This design was run with a modified .lib file in place of the original IHP SG13G2 PDK's. Gate delays, capacitances and power were changed (see the excerpt below), so these are not the results of the original IHP SG13G2. The PDK's .lef, .gds and wire RC files are unchanged.

$ cat src/rtl/ibex_vector_window_gen.sv
// Streaming 3x3 window generator: raster-order 8-bit pixels in, fully-interior
// 3x3 neighbourhoods out as packed 128-bit vector operands with valid/ready.
module ibex_vector_window_gen #(
  parameter int unsigned IMG_WIDTH  = 8,
  parameter int unsigned IMG_HEIGHT = 8
) (
  input  logic         clk_i,
  input  logic         rst_i,
  input  logic         clear_i,
  input  logic         pix_valid_i,
  input  logic [7:0]   pix_data_i,
  output logic         pix_ready_o,
  output logic         win_valid_o,
  input  logic         win_ready_i,
  output logic [127:0] win_o,
  output logic         frame_done_o
);

  localparam int unsigned CW = $clog2(IMG_WIDTH);
  localparam int unsigned RW = $clog2(IMG_HEIGHT);

  logic [CW-1:0]  col_q;
  logic [RW-1:0]  row_q;
  logic [7:0]     lb0 [IMG_WIDTH];
  logic [7:0]     lb1 [IMG_WIDTH];
  // Only the two most recent window columns are stored; the third is the
  // incoming column, so the shifted window is formed combinationally.
  logic [23:0]    wcol_a;
  logic [23:0]    wcol_b;
  logic [23:0]    new_col;
  logic [71:0]    cols;
  logic [127:0]   shifted;
  logic           accept;
  logic           last_col;
  logic           last_row;
  logic           emit;

  assign pix_ready_o = !rst_i && !clear_i && (!win_valid_o || win_ready_i);
  assign accept      = pix_valid_i && pix_ready_o;
  assign last_col    = (col_q == CW'(IMG_WIDTH - 1));
  assign last_row    = (row_q == RW'(IMG_HEIGHT - 1));
  assign emit        = (row_q >= RW'(2)) && (col_q >= CW'(2));
  assign new_col     = {lb1[col_q], lb0[col_q], pix_data_i};
  assign cols        = {new_col, wcol_b, wcol_a};

  // Column j holds {top, mid, bottom}; byte 3*i+j takes row i of column j.
  always_comb begin
    shifted = '0;
    for (int unsigned i = 0; i < 3; i++) begin
      for (int unsigned j = 0; j < 3; j++) begin
        shifted[8*(3*i+j) +: 8] = cols[24*j + 8*(2-i) +: 8];
      end
    end
  end

  always_ff @(posedge clk_i) begin
    if (accept) begin
      lb1[col_q] <= lb0[col_q];
      lb0[col_q] <= pix_data_i;
    end
  end

  always_ff @(posedge clk_i or posedge rst_i) begin
    if (rst_i) begin
      col_q        <= '0;
      row_q        <= '0;
      wcol_a       <= '0;
      wcol_b       <= '0;
      win_o        <= '0;
      win_valid_o  <= 1'b0;
      frame_done_o <= 1'b0;
    end else if (clear_i) begin
      col_q        <= '0;
      row_q        <= '0;
      wcol_a       <= '0;
      wcol_b       <= '0;
      win_o        <= '0;
      win_valid_o  <= 1'b0;
      frame_done_o <= 1'b0;
    end else begin
      frame_done_o <= 1'b0;
      if (accept) begin
        wcol_a <= wcol_b;
        wcol_b <= new_col;
        if (last_col) begin
          col_q <= '0;
          if (last_row) begin
            row_q        <= '0;
            frame_done_o <= 1'b1;
          end else begin
            row_q <= row_q + RW'(1);
          end
        end else begin
          col_q <= col_q + CW'(1);
        end
      end
      if (accept && emit) begin
        win_o       <= shifted;
        win_valid_o <= 1'b1;
      end else if (win_ready_i) begin
        win_valid_o <= 1'b0;
      end
    end
  end

endmodule
$ cat config.mk
export PLATFORM = ihp-sg13g2
export DESIGN_NAME = ibex_vector_window_gen
export DESIGN_NICKNAME = d
export VERILOG_FILES = /design/src/rtl/ibex_vector_window_gen.sv
export SDC_FILE = /design/constraint.sdc
export NUM_CORES = 1
export LEC_CHECK = 0
export ABC_AREA = 1
export ABC_CLOCK_PERIOD_IN_PS = 1630
export BUFFER_PORTS_ARGS = -buffer_cell sg13g2_buf_2
export CAP_MARGIN = 20
export CORE_UTILIZATION = 53
export DETAILED_ROUTE_END_ITERATION = 6
export GPL_TIMING_DRIVEN = 0
export HOLD_SLACK_MARGIN = 0.12
export LIB_FILES = /design/modified/sg13g2_stdcell_typ_1p20V_25C.lib
export PLACE_DENSITY = 0.89
export SLEW_MARGIN = 40
export SYNTH_ARGS = -nofsm -noshare
export SYNTH_HDL_FRONTEND = slang
export SYNTH_SLANG_ARGS = --single-unit
$ cat constraint.sdc
create_clock -name clk_i -period 1.63 [get_ports clk_i]
set_input_delay 0.0815 -clock clk_i [delete_from_list [all_inputs] [get_ports clk_i]]
set_output_delay 0.0815 -clock clk_i [all_outputs]
set_load 0.03 [all_outputs]
$ cat ihp-sg13g2_excerpts/config.mk
# Some lines of ihp-sg13g2/config.mk
# The design's config.mk overrides what is set with ?=.
export DONT_USE_CELLS += \
sg13g2_lgcp_1 \
sg13g2_sighold \
sg13g2_slgcp_1 \
sg13g2_dfrbp_2
export IO_PLACER_V ?= Metal2
export IO_PLACER_H ?= Metal3
export MIN_ROUTING_LAYER    ?= Metal2
export MAX_ROUTING_LAYER    ?= Metal5
$ cat ihp-sg13g2_excerpts/tech.lef
# Some lines of ihp-sg13g2/lef/sg13g2_tech.lef
LAYER Metal2
  TYPE ROUTING ;
  DIRECTION VERTICAL ;
  PITCH 0.48 ;
  WIDTH 0.20 ;
END Metal2
LAYER Metal3
  TYPE ROUTING ;
  DIRECTION HORIZONTAL ;
  PITCH 0.42 ;
  WIDTH 0.20 ;
END Metal3
LAYER Metal4
  TYPE ROUTING ;
  DIRECTION VERTICAL ;
  PITCH 0.48 ;
  WIDTH 0.20 ;
END Metal4
LAYER Metal5
  TYPE ROUTING ;
  DIRECTION HORIZONTAL ;
  PITCH 0.42 ;
  WIDTH 0.20 ;
END Metal5
# Some lines of ihp-sg13g2/lef/sg13g2_stdcell.lef
SITE CoreSite
  CLASS CORE ;
  SIZE 0.48 BY 3.78 ;
END CoreSite
$ cat ihp-sg13g2_excerpts/setRC.tcl
# Some lines of ihp-sg13g2/setRC.tcl
# kohm/um and pF/um, for estimates until the routed wires are extracted.
set_layer_rc -layer Metal2 -resistance 2.53519E-03 -capacitance 1.69121E-04
set_layer_rc -layer Metal3 -resistance 1.54329E-03 -capacitance 1.82832E-04
set_layer_rc -layer Metal4 -resistance 6.31424E-04 -capacitance 1.66454E-04
set_layer_rc -layer Metal5 -resistance 6.84051E-04 -capacitance 8.57431E-05
set_wire_rc -signal -resistance 2.07259E-03 -capacitance 1.73072E-04
set_wire_rc -clock -resistance 2.48603E-03 -capacitance 1.44812E-04
$ cat ihp-sg13g2_excerpts/modified/cells.lib
/* modified .lib (not the original values) */
/* An excerpt, not the whole library; the values are the modified ones that the flow read. It holds,
   for a selection of cell families, the type with the most instances after synthesis (run 1). Some
   cells of the worst setup path after layout (run 1) are included. Delay tables are given for some
   arcs of that path, cut to the rows and columns near its slews and loads. Further tables are
   examples, with their first few index points only. Everything else is left out. */
/* /design/modified/sg13g2_stdcell_typ_1p20V_25C.lib (modified) */
library (sg13g2_stdcell_typ_1p20V_25C) {
  delay_model : table_lookup;
  capacitive_load_unit (1,pf);
  leakage_power_unit : "1pW";
  time_unit : "1ns";
  voltage_unit : "1V";
  nom_voltage : 1.2;
  power_lut_template (POWER_7x7ds1) {
    variable_1 : input_transition_time;
    variable_2 : total_output_net_capacitance;
  }
  lu_table_template (TIMING_DELAY_7x7ds1) {
    variable_1 : input_net_transition;
    variable_2 : total_output_net_capacitance;
  }
  power_lut_template (passive_POWER_7x1ds1) {
    variable_1 : input_transition_time;
  }
  cell (sg13g2_a21oi_1) {
    area : 9.072;
    cell_leakage_power : 135.083;
    pin (Y) {
      direction : "output";
      function : "!((A1*A2)+B1)";
      max_capacitance : 0.3;
      timing () {
        related_pin : "A1";
        timing_sense : negative_unate;
        timing_type : combinational;
        cell_rise (TIMING_DELAY_7x7ds1) {
          index_1 ("0.0186, 0.0966, 0.174");
          index_2 ("0.001, 0.0234");
          values ( \
            "0.055354, 0.21087", \
            "0.0857244, 0.249171", \
            "0.102349, 0.281373" \
          );
        }
      }
    }
    pin (A1) {
      direction : "input";
      capacitance : 0.00256183;
    }
    pin (A2) {
      direction : "input";
      capacitance : 0.00259207;
    }
    pin (B1) {
      direction : "input";
      capacitance : 0.00244655;
    }
  }
  cell (sg13g2_buf_1) {
    area : 7.2576;
    cell_leakage_power : 70.6029;
    pin (X) {
      direction : "output";
      function : "A";
      max_capacitance : 0.3;
    }
    pin (A) {
      direction : "input";
      capacitance : 0.00219549;
    }
  }
  cell (sg13g2_buf_2) {
    area : 9.072;
    pin (X) {
      direction : "output";
      function : "A";
      max_capacitance : 0.6;
      timing () {
        related_pin : "A";
        timing_sense : positive_unate;
        timing_type : combinational;
        cell_rise (TIMING_DELAY_7x7ds1) {
          index_1 ("0.0966, 0.174, 0.3294");
          index_2 ("0.001, 0.0468");
          values ( \
            "0.0598454, 0.105423", \
            "0.0753491, 0.121875", \
            "0.0977869, 0.147019" \
          );
        }
      }
    }
    pin (A) {
      direction : "input";
      capacitance : 0.00254068;
    }
  }
  cell (sg13g2_dfrbpq_1) {
    area : 48.9888;
    cell_leakage_power : 587.093;
    pin (Q) {
      direction : "output";
      function : "IQ";
      max_capacitance : 0.3;
      timing () {
        related_pin : "CLK";
        timing_sense : non_unate;
        timing_type : rising_edge;
        cell_rise (TIMING_DELAY_7x7ds1) {
          index_1 ("0.0186, 0.0966, 0.174");
          index_2 ("0.001, 0.0234");
          values ( \
            "0.109418, 0.155089", \
            "0.135718, 0.181791", \
            "0.153686, 0.199675" \
          );
        }
      }
    }
    pin (CLK) {
      direction : "input";
      capacitance : 0.00221574;
      internal_power () {
        rise_power (passive_POWER_7x1ds1) {
          index_1 ("0.0186, 0.0966, 0.174");
          values ( \
            "0.00905838, 0.00874161, 0.00876326" \
          );
        }
      }
    }
    pin (D) {
      direction : "input";
      capacitance : 0.0011357;
    }
    pin (RESET_B) {
      direction : "input";
      capacitance : 0.00406933;
    }
    ff (IQ,IQN) {
      clear : "RESET_B'";
      clocked_on : "CLK";
      next_state : "D";
    }
  }
  cell (sg13g2_inv_1) {
    area : 5.4432;
    cell_leakage_power : 57.3329;
    pin (Y) {
      direction : "output";
      function : "!(A)";
      max_capacitance : 0.3;
      internal_power () {
        related_pin : "A";
        rise_power (POWER_7x7ds1) {
          index_1 ("0.0186, 0.0966");
          index_2 ("0.001, 0.0234");
          values ( \
            "0.00118433, 0.00152297", \
            "0.00118398, 0.00133446" \
          );
        }
      }
    }
    pin (A) {
      direction : "input";
      capacitance : 0.0031542;
    }
  }
  cell (sg13g2_inv_4) {
    area : 10.8864;
    pin (Y) {
      direction : "output";
      function : "!(A)";
      max_capacitance : 1.2;
      timing () {
        related_pin : "A";
        timing_sense : negative_unate;
        timing_type : combinational;
        cell_fall (TIMING_DELAY_7x7ds1) {
          index_1 ("0.0186, 0.0966");
          index_2 ("0.001, 0.0936, 0.156");
          values ( \
            "0.013337, 0.0591337, 0.0876933", \
            "0.0262238, 0.0964951, 0.127564" \
          );
        }
      }
    }
    pin (A) {
      direction : "input";
      capacitance : 0.0123432;
    }
  }
  cell (sg13g2_nand2_1) {
    area : 7.2576;
    cell_leakage_power : 84.4954;
    pin (Y) {
      direction : "output";
      function : "!(A*B)";
      max_capacitance : 0.3;
      timing () {
        related_pin : "A";
        timing_sense : negative_unate;
        timing_type : combinational;
        cell_rise (TIMING_DELAY_7x7ds1) {
          index_1 ("0.0186, 0.0966");
          index_2 ("0.001, 0.0234, 0.039");
          values ( \
            "0.0220365, 0.0842545, 0.126193", \
            "0.0423944, 0.125628, 0.169062" \
          );
        }
      }
    }
    pin (A) {
      direction : "input";
      capacitance : 0.00279935;
    }
    pin (B) {
      direction : "input";
      capacitance : 0.00288878;
    }
  }
  cell (sg13g2_nor2_1) {
    area : 7.2576;
    cell_leakage_power : 70.485;
    pin (Y) {
      direction : "output";
      function : "!(A+B)";
      max_capacitance : 0.3;
      internal_power () {
        related_pin : "B";
        rise_power (POWER_7x7ds1) {
          index_1 ("0.0186, 0.0966, 0.174");
          index_2 ("0.001, 0.0234");
          values ( \
            "0.00184645, 0.0021918", \
            "0.00177749, 0.00198243", \
            "0.00190487, 0.00196415" \
          );
        }
      }
    }
    pin (A) {
      direction : "input";
      capacitance : 0.00252376;
    }
    pin (B) {
      direction : "input";
      capacitance : 0.00242282;
    }
  }
  cell (sg13g2_nor3_1) {
    area : 9.072;
    pin (Y) {
      direction : "output";
      function : "!(A+B+C)";
      max_capacitance : 0.3;
      timing () {
        related_pin : "C";
        timing_sense : negative_unate;
        timing_type : combinational;
        cell_rise (TIMING_DELAY_7x7ds1) {
          index_1 ("0.0186, 0.0966");
          index_2 ("0.001, 0.0234");
          values ( \
            "0.0362802, 0.168896", \
            "0.0527525, 0.188311" \
          );
        }
      }
    }
    pin (A) {
      direction : "input";
      capacitance : 0.00249911;
    }
    pin (B) {
      direction : "input";
      capacitance : 0.00250848;
    }
    pin (C) {
      direction : "input";
      capacitance : 0.00240597;
    }
  }
  cell (sg13g2_o21ai_1) {
    area : 9.072;
    cell_leakage_power : 102.578;
    pin (Y) {
      direction : "output";
      function : "!((A1+A2)*B1)";
      max_capacitance : 0.3;
      timing () {
        related_pin : "A1";
        timing_sense : negative_unate;
        timing_type : combinational;
        cell_rise (TIMING_DELAY_7x7ds1) {
          index_1 ("0.0186, 0.0966, 0.174");
          index_2 ("0.001, 0.0234");
          values ( \
            "0.0728572, 0.243753", \
            "0.10393, 0.279075", \
            "0.124134, 0.309304" \
          );
        }
      }
    }
    pin (A1) {
      direction : "input";
      capacitance : 0.00340527;
    }
    pin (A2) {
      direction : "input";
      capacitance : 0.00337401;
    }
    pin (B1) {
      direction : "input";
      capacitance : 0.00324173;
    }
  }
  cell (sg13g2_tiehi) {
    area : 7.2576;
    cell_leakage_power : 40.6463;
    pin (L_HI) {
      direction : "output";
      function : "1";
    }
  }
}
(results with the modified .lib)
# Use of the excerpt's cells after synthesis (run 1)
[synth_cells_by_type]
columns = ["cell", "count", "area_um2"]
rows = [
  ["nor2_1", 561, 4071.5],
  ["dfrbpq_1", 256, 12541.1],
  ["inv_1", 180, 979.8],
  ["nor3_1", 106, 961.6],
  ["buf_1", 93, 675.0],
  ["nand2_1", 75, 544.3],
  ["a21oi_1", 48, 435.5],
  ["buf_2", 28, 254.0],
  ["o21ai_1", 10, 90.7],
  ["inv_4", 5, 54.4],
  ["tiehi", 1, 7.3],
  ["other types (14)", 257, 2610.9],
  ["total", 1620, 23226.1],
]

# Worst setup path after layout (run 1), arc by arc
# Loads are pin plus wire capacitance. Wire resistance can move a delay away from a plain table lookup.
[layout_path_start]
kind = "reg-to-reg"
launch_clk_at_ns = 0.1716
[layout_arcs]
columns = ["cell", "pins", "edges", "wire_delay_in_ns", "input_slew_ns", "fanout", "load_cap_pF", "cell_delay_ns", "out_arrival_ns"]
rows = [
  ["dfrbpq_1", "CLK->Q", "rise->rise", 0.0000, 0.0147, 1, 0.0055, 0.1172, 0.2888],
  ["buf_4", "A->X", "rise->rise", 0.0001, 0.0232, 7, 0.0513, 0.0725, 0.3613],
  ["inv_4", "A->Y", "rise->fall", 0.0014, 0.0421, 8, 0.0405, 0.0397, 0.4024],
  ["buf_2", "A->X", "fall->fall", 0.0002, 0.0331, 3, 0.0246, 0.0634, 0.4660],
  ["buf_1", "A->X", "fall->fall", 0.0003, 0.0319, 8, 0.0398, 0.0956, 0.5619],
  ["buf_1", "A->X", "fall->fall", 0.0012, 0.0820, 3, 0.0275, 0.0922, 0.6553],
  ["buf_1", "A->X", "fall->fall", 0.0005, 0.0587, 8, 0.0477, 0.1141, 0.7699],
  ["nor3_1", "A->Y", "fall->rise", 0.0005, 0.0975, 1, 0.0047, 0.0894, 0.8598],
  ["nor2_1", "B->Y", "rise->fall", 0.0000, 0.0649, 1, 0.0117, 0.0436, 0.9035],
  ["nor3_1", "C->Y", "fall->rise", 0.0002, 0.0350, 1, 0.0176, 0.1380, 1.0417],
  ["buf_2", "A->X", "rise->rise", 0.0007, 0.1640, 3, 0.0116, 0.0841, 1.1264],
  ["buf_1", "A->X", "rise->rise", 0.0001, 0.0257, 8, 0.0454, 0.1141, 1.2406],
  ["nor2b_1", "B_N->Y", "rise->rise", 0.0022, 0.1213, 1, 0.0052, 0.0902, 1.3330],
  ["nor2_1", "B->Y", "rise->fall", 0.0000, 0.0456, 1, 0.0026, 0.0221, 1.3552],
]
[layout_capture]
arrival_ns = 1.3552
required_time_ns = 1.7219
path_slack_ns = 0.3666

(results with the modified .lib)
==> implementation parameters, run 1 <==
Parameter                              Value

Timing
  Pins over their fanout limit ... 0
  Final number of max-transition violations ... 0
  Slew Limit Headroom ... 92.7%
  Clock period minus worst slack ... 1.26 ns
  Slack of the critical path ... 0.367 ns
  RSZ-0062 raised after global routing ... false
  Number of endpoints failing setup at the final stage ... 0
  Hold violation total from the final report ... 0
  Worst Max-Slew Pin Slew ... 0.183 ns
  Setup clock skew after layout ... 0.00415 ns
  Final Cycle Share ... 77.5%
  Fmax ... 0.792 GHz

Setup path
  Critical-path cell with the highest stage delay ... sg13g2_nor3_1
  Critical Path Start Type ... flop
  Cell count of the worst reg-to-reg path ... 13
  Worst path top cell family by delay ... buffers and inverters
  Reg-to-reg startpoint ... col_q[0]$_DFFE_PP0P_
  Number of buffers and inverters on the critical path ... 8
  FF-to-FF End ... lb1[5][1]$_DFFE_PP_
  Worst setup path class ... flop to flop
  Data required time of the critical path ... 1.72 ns
  Register-to-register setup slack ... 0.37 ns
  Arrival time of the worst setup path ... 1.36 ns
  Worst Path Max Fanout ... 8
  Maximum cell stage delay along the critical path ... 0.14 ns
  Crit path top cell by count ... sg13g2_buf_1
  Category of the worst setup path capture point ... flop
  Critical-path cell list ... buf_4 -> inv_4 -> buf_2 -> buf_1 -> buf_1 -> buf_1 -> nor3_1 -> nor2_1 -> nor3_1 -> buf_2 -> buf_1 -> nor2b_1 -> nor2_1

Clock network
  Latest clock arrival within the worst-skew pair ... 0.17 ns
  Clock buffer depth ... 3
  Count of clock tree sinks ... 256
  Register clock-pin slew on the reported worst setup and hold paths ... 0.01 ns
  CTS tree ... built
  H-tree depth reported by CTS ... 3
  Resized Gates After CTS ... 0
  Root buffer cell ... sg13g2_buf_8
  Total CTS buffers ... 41
  Count of buffers added by post-CTS timing repair for setup ... 0

Route
  DRC errors left ... 0
  Routed WL ... 52700 µm
  Iter 0 DRT Violations ... 966
  Average wire per cell in the routed design ... 25.9 µm
  Remaining number of nets flagged by the antenna check after routing ... 0
  Routed vias ... 11600
  Number of detailed-route iterations in the first pass ... 5
  Vias/cell ... 5.70

Power and ir drop
  Sequential group share of total power ... 58.8%
  Part of the power in combinational logic ... 11.5%
  Cell Pwr Density ... 470 mW/mm²
  Power dissipated by switching net loads ... 2.76 mW
  Clk pwr share ... 29.8%
  Worst IR drop on VDD ... 24.2 mV
  Net Sw Frac ... 21.1%
  Internal power of the cells ... 10.3 mW
  Overall power ... 13.1 mW
  Cell leakage power ... 881 nW

Logic synthesis
  Top-count cell post-synth ... sg13g2_nor2_1
  Primary flip-flop cell chosen by synthesis mapping ... sg13g2_dfrbpq_1
  Top cell type by total area after synthesis ... sg13g2_dfrbpq_1
  Flip-flop and latch count after synthesis ... 256
  Per-instance average area after synthesis ... 14.3 µm²
  Dominant cells by area after synthesis ... sg13g2_dfrbpq_1 54%, sg13g2_nor2_1 18%, sg13g2_nor2b_1 7.6%
  Cell Area, Synth ... 0.0232 mm²
  Area share of the largest cell type after synthesis ... 54.0%
  Synth cell types ... 25
  Number of warnings reported in the yosys synthesis log ... 1
  Number of instances in the synthesized netlist ... 1620
  Sequential share of the synthesized area ... 54.0%
  Most frequent cells after synthesis ... 561 x sg13g2_nor2_1, 256 x sg13g2_dfrbpq_1, 195 x sg13g2_nor2b_1, 180 x sg13g2_inv_1, 106 x sg13g2_nor3_1

Global route
  Leftover overflow at the end of global routing ... 0
  Vias in the first global route ... 10900
  Most heavily used metal layer in global routing ... Metal2
  Metal3 Use GR ... 14.7%
  Wire length of the first global-routing pass ... 80100 µm
  Total Routing Usage GR ... 11.6%
  Largest net degree at the start of global routing ... 9
  Antenna violations before repair ... 0
  Metal2 track demand over resource in global routing ... 33.1%
  GR Util Metal4 ... 0.732%

Worst hold path
  End point of the most critical hold path ... win_valid_o$_DFFE_PP0P_
  Type of the worst min-delay path ... input port to flop
  Launch instance of the worst min-delay path ... win_ready_i
  Instance count along the most critical hold path ... 3

Job
  Max-cap violations ... 0

Floorplanning
  Area inside the core boundary ... 0.0434 mm²
  Horizontal die dimension ... 244 µm
  Total I/O pin count ... 144
  Starting utilization of the core area ... 53.5%
  Cell Rows ... 55
  Total die area ... 0.0597 mm²
  Number of well-tap cells placed ... 0
  Die Y-Extent ... 244 µm

Finish
  Fraction of final layout cells sized beyond drive strength 1 ... 9.77%
  Number of antenna cells inserted ... 0
  Area growth syn-to-layout ... 19.8%
  Net count reported at finish ... 2052
  Filler cell count in the final layout ... 2072

Place
  Placed wire-length estimate after detailed placement ... 40800 µm
  Port buffer count ... 78
  Final GP Congestion ... 0.441
  Pre-CTS setup slack ... 0.368 ns

Outcome
  Run status ... complete, no violations
-- layout make-up --
type / count / area [µm²] / area share (%)
Sequential cell: 256 / 12500 / 45.1
Multi-Input combinational cell: 1022 / 8160 / 29.3
Timing Repair Buffer: 194 / 1620 / 5.83
Inverter: 190 / 1080 / 3.89
Clock buffer: 41 / 1660 / 5.98
Tie cell: 184 / 1340 / 4.80
Buffer: 150 / 1430 / 5.14
-- sequential cells by signal (all words and copies together), names as in the netlist --
name	count
win_o	72
lb1	64
frame_done_o	1
wcol_a	24
win_valid_o	1
lb0	64
col_q	3
wcol_b	24
row_q	3
-- logic make-up after synthesis --
| family | after synthesis | synth area share (%) |
|---|---|---|
| AOI/OAI and AO/OA | 59 | 2.32 |
| other | 2 | 0.0625 |
| buffers and inverters | 340 | 10.8 |
| DFF | 256 | 54.0 |
| and+or+nand+nor | 963 | 32.8 |
-- worst min-delay path, cell delays in order --
cell and delay [ns]:
sg13g2_buf_2 0.04, sg13g2_nor2_1 0.04, sg13g2_a21o_1 0.14
-- timing repair --
action / CTS / global route
endpoints found under the hold margin: 8 / 0
hold buffers: 8 / 0
endpoints found under the setup margin: 0 / 0
-- worst max-delay path by stage --
stage	from	to	slack [ns]	cells after the start
after detailed placement	col_q[0]$_DFFE_PP0P_	lb1[5][1]$_DFFE_PP_	0.37	13
final	col_q[0]$_DFFE_PP0P_	lb1[5][1]$_DFFE_PP_	0.37	13
after global routing	col_q[0]$_DFFE_PP0P_	lb1[0][1]$_DFFE_PP_	0.27	13
after CTS	col_q[0]$_DFFE_PP0P_	lb1[5][1]$_DFFE_PP_	0.37	13
after floorplan	rst_i	col_q[0]$_DFFE_PP0P_	0.03	1
after global placement	rst_i	win_o[44]$_DFFE_PP0P_	-0.54	2
-- through the flow --
stage | util (%) | hold slack (ns) | setup TNS [ns] | cell area, µm² | instances
3_3_place_gp | 58.2 | 0.185 | -64.65 | 25300 | 1880
2_1_floorplan | - | 0.179 | 0 | 24500 | 1802
5_1_grt | 64.1 | 0.141 | 0 | 27800 | 2037
6_report | 64.1 | 0.151 | 0 | 27800 | 2037
3_5_place_dp | 60.0 | 0.193 | 0 | 26000 | 1988
4_1_cts | 64.1 | 0.123 | 0 | 27800 | 2037
-- placed cells by master, fill, tap and decap left out, types with 8 or more instances in the layout --
| cell | count |
|---|---|
| sg13g2_nor2b_1 | 195 |
| sg13g2_tiehi | 128 |
| sg13g2_a21oi_1 | 48 |
| sg13g2_inv_1 | 180 |
| sg13g2_dlygate4sd3_1 | 8 |
| sg13g2_dfrbpq_1 | 256 |
| sg13g2_buf_1 | 201 |
| sg13g2_tielo | 56 |
| sg13g2_buf_16 | 32 |
| sg13g2_nand2_1 | 75 |
| sg13g2_nor3_1 | 106 |
| sg13g2_o21ai_1 | 10 |
| sg13g2_buf_8 | 18 |
| sg13g2_nand3_1 | 9 |
| sg13g2_nor2_1 | 561 |
| sg13g2_buf_2 | 106 |
| sg13g2_buf_4 | 20 |
-- power groups by stage --
stage	combinational, mW	sequential (mW)	clock (mW)
detailed placement	1.45	7.71	0
finish	1.50	7.69	3.90
floorplan	0.920	7.73	0
global route	1.66	7.72	4.10
CTS	1.48	7.69	3.88
global placement	1.33	7.71	0
-- layer usage --
| layer | wire (µm) | part of all wire (%) | up-vias |
|---|---|---|---|
| Metal5 | 17 | 0.032 | - |
| Metal4 | 4440 | 8.4 | 6 |
| Metal3 | 19300 | 37 | 609 |
| Metal2 | 28900 | 55 | 5324 |
| Metal1 | - | - | 5664 |
Power figures use the tool's default switching activity.
==> run 2: changes to the inputs <==
--- a/config.mk
+++ b/config.mk
@@ -6,15 +6,15 @@
 export NUM_CORES = 1
 export LEC_CHECK = 0
 export ABC_AREA = 1
-export ABC_CLOCK_PERIOD_IN_PS = 1630
+export ABC_CLOCK_PERIOD_IN_PS = 1300
 export BUFFER_PORTS_ARGS = -buffer_cell sg13g2_buf_2
 export CAP_MARGIN = 20
-export CORE_UTILIZATION = 53
+export CORE_UTILIZATION = 59
 export DETAILED_ROUTE_END_ITERATION = 6
 export GPL_TIMING_DRIVEN = 0
 export HOLD_SLACK_MARGIN = 0.12
 export LIB_FILES = /design/modified/sg13g2_stdcell_typ_1p20V_25C.lib
-export PLACE_DENSITY = 0.89
+export PLACE_DENSITY = 0.94
 export SLEW_MARGIN = 40
 export SYNTH_ARGS = -nofsm -noshare
 export SYNTH_HDL_FRONTEND = slang
==> constraint.sdc (replaced) <==
create_clock -name clk_i -period 1.3 [get_ports clk_i]
set_input_delay 0.065 -clock clk_i [delete_from_list [all_inputs] [get_ports clk_i]]
set_output_delay 0.065 -clock clk_i [all_outputs]
set_load 0.03 [all_outputs]
(results with the modified .lib)
==> implementation parameters, run 2 (synthesized netlist as in run 1, its figures left out) <==
Parameter                              Value

Timing
  Worst Max-Slew Pin Slew ... 0.187 ns
  Setup clock skew after layout ... 0.00704 ns
  Fmax ... 0.774 GHz
  Number of endpoints failing setup at the final stage ... 0
  Final Cycle Share ... 99.3%
  Pins over their fanout limit ... 0
  Worst hold margin ... 0.145 ns
  Setup total negative slack ... 0 ns
  Hold violation total from the final report ... 0
  Slew Limit Headroom ... 92.6%
  Clock period minus worst slack ... 1.29 ns
  Final number of max-transition violations ... 0

Power and ir drop
  Internal power of the cells ... 13.0 mW
  Part of the power in combinational logic ... 11.6%
  Cell leakage power ... 703 nW
  Worst IR drop on VDD ... 13.6 mV
  Power dissipated by switching net loads ... 3.69 mW
  Cell Pwr Density ... 597 mW/mm²
  Net Sw Frac ... 22.2%
  Clk pwr share ... 30.4%
  Sequential group share of total power ... 58.0%

Clock network
  Root buffer cell ... sg13g2_buf_8
  Clock buffer depth ... 3
  Total CTS buffers ... 41
  H-tree depth reported by CTS ... 3
  Register clock-pin slew on the reported worst setup and hold paths ... 0.02 ns
  Count of clock tree sinks ... 256
  Latest clock arrival within the worst-skew pair ... 0.18 ns
  CTS tree ... built

Floorplanning
  Die Y-Extent ... 233 µm
  Area inside the core boundary ... 0.0389 mm²
  Horizontal die dimension ... 233 µm
  Starting utilization of the core area ... 59.8%
  Total die area ... 0.0545 mm²
  Total I/O pin count ... 144
  Cell Rows ... 52
  Number of well-tap cells placed ... 0

Finish
  Largest reg by FF count ... win_o
  Largest registers ... win_o x72, lb0 x64, lb1 x64
  Area growth syn-to-layout ... 20.0%
  Final core utilization ... 71.7%
  Number of antenna cells inserted ... 0
  Final Non-Filler Cells ... 2038
  Top library cells by usage in the layout, fill and taps aside ... 561 x sg13g2_nor2_1, 256 x sg13g2_dfrbpq_1, 196 x sg13g2_buf_1, 195 x sg13g2_nor2b_1, 179 x sg13g2_inv_1
  Fraction of final layout cells sized beyond drive strength 1 ... 10.3%
  Cell area after layout ... 0.0279 mm²
  Filler cell count in the final layout ... 1539
  Net count reported at finish ... 2053
  Most common library cell in the layout ignoring fill and taps ... sg13g2_nor2_1
  Number of flip-flops in the largest register ... 72

Worst hold path
  Type of the worst min-delay path ... input port to flop
  Instance count along the most critical hold path ... 3

Global route
  Largest net degree at the start of global routing ... 9
  Leftover overflow at the end of global routing ... 0
  Total Routing Usage GR ... 14.6%
  Wire length of the first global-routing pass ... 90600 µm
  Antenna violations before repair ... 0
  Vias in the first global route ... 11800

Route
  Vias/cell ... 6.21
  Remaining number of nets flagged by the antenna check after routing ... 0
  Metal4 Wirelength ... 9250 µm
  Routed WL ... 61800 µm
  DRC errors left ... 0
  Routed vias ... 12700
  Highest metal layer with signal wires ... Metal5
  Average wire per cell in the routed design ... 30.3 µm
  Routed length on Metal2 ... 30300 µm
  Iter 0 DRT Violations ... 1355
  Routed length on Metal3 ... 22100 µm
  Number of detailed-route iterations in the first pass ... 5

Setup path
  Arrival time of the worst setup path ... 1.37 ns
  Register-to-register setup slack ... 0.009 ns
  Critical-path cell list ... inv_1 -> nor2_1 -> nor3_2 -> nand2_2 -> nor2b_2 -> buf_8 -> buf_2 -> nor2_1 -> buf_4 -> inv_8 -> buf_8 -> buf_1 -> nor2b_1 -> inv_1 -> nand2_1
  Data required time of the critical path ... 1.38 ns
  Launching instance or port of the critical path ... win_valid_o$_DFFE_PP0P_
  Category of the worst setup path capture point ... flop
  Endpoint of the most critical setup path ... win_o[28]$_DFFE_PP0P_
  Critical-path cell with the highest stage delay ... sg13g2_nor3_2
  Critical Path Start Type ... flop
  Worst path top cell family by delay ... simple AND/OR/NAND/NOR gates
  Maximum cell stage delay along the critical path ... 0.15 ns
  Worst setup path class ... flop to flop
  FF-to-FF End ... win_o[28]$_DFFE_PP0P_
  Reg-to-reg startpoint ... win_valid_o$_DFFE_PP0P_
  Worst Path Max Fanout ... 8
  Number of buffers and inverters on the critical path ... 8
  Worst path depth ... 15
  Cell count of the worst reg-to-reg path ... 15

Job
  Max-cap violations ... 0

Place
  Placed wire-length estimate after detailed placement ... 41800 µm
  Port buffer count ... 78
  Cell total after placement ... 1985
  Placement-stage cell area ... 0.0260 mm²
  Final GP Congestion ... 0.462

Outcome
  Run status ... complete, no violations
## run 2: layout make-up
| class | count | area [µm²] | share of cell area (%) |
|---|---|---|---|
| clock buffer | 41 | 1660 | 5.97 |
| multi-input combinational | 1022 | 8180 | 29.3 |
| tie | 184 | 1340 | 4.79 |
| buffer | 150 | 1430 | 5.14 |
| timing repair buffer | 195 | 1640 | 5.88 |
| sequential | 256 | 12500 | 45.0 |
| inverter | 190 | 1080 | 3.89 |
## run 2: worst min path at each step
| stage | startpoint | slack (ns) | endpoint |
|---|---|---|---|
| 2_1_floorplan | rst_i | 0.17 | pix_ready_o |
| 3_3_place_gp | lb1[6][3]$_DFFE_PP_ | 0.19 | lb1[6][3]$_DFFE_PP_ |
| 3_5_place_dp | lb1[2][4]$_DFFE_PP_ | 0.19 | lb1[2][4]$_DFFE_PP_ |
| 4_1_cts | win_ready_i | 0.12 | win_valid_o$_DFFE_PP0P_ |
| 5_1_grt | win_ready_i | 0.12 | win_valid_o$_DFFE_PP0P_ |
| 6_report | win_ready_i | 0.15 | win_valid_o$_DFFE_PP0P_ |
## run 2: power groups by stage
stage	Sequential [mW]	Combinational, mW	Clock (mW)
global placement	9.65	1.65	0
global route	9.69	2.11	5.28
CTS	9.64	1.86	4.93
floorplan	9.68	1.15	0
detailed placement	9.67	1.80	0
finish	9.65	1.94	5.06
## run 2: layer usage
layer,vias up,track usage [%]
Metal4,16,3.44
Metal3,1059,17.8
Metal5,-,0
Metal2,5933,39.8
Metal1,5654,-
## run 2: metrics by stage
stage | worst slack, ns | total power, mW
floorplan | 0.399 | 10.8
global placement | 0.0548 | 11.3
detailed placement | 0.0880 | 11.5
CTS | 0.000878 | 16.4
global route | -0.0313 | 17.1
finish | 0.00861 | 16.6
## run 2: worst register-to-register path, stage delays in order, from the launching register on
cell and delay, ns:
sg13g2_dfrbpq_1 0.13, sg13g2_inv_1 0.03, sg13g2_nor2_1 0.05, sg13g2_nor3_2 0.15
sg13g2_nand2_2 0.14, sg13g2_nor2b_2 0.06, sg13g2_buf_8 0.05, sg13g2_buf_2 0.09
sg13g2_nor2_1 0.04, sg13g2_buf_4 0.07, sg13g2_inv_8 0.05, sg13g2_buf_8 0.06
sg13g2_buf_1 0.12, sg13g2_nor2b_1 0.04, sg13g2_inv_1 0.04, sg13g2_nand2_1 0.09
## run 2: what timing repair did
action	CTS	global route
hold buffers	8	0
resized for setup	0	10
setup buffers	0	4
endpoints found under the setup margin	0	77
hold endpoints to repair	8	0
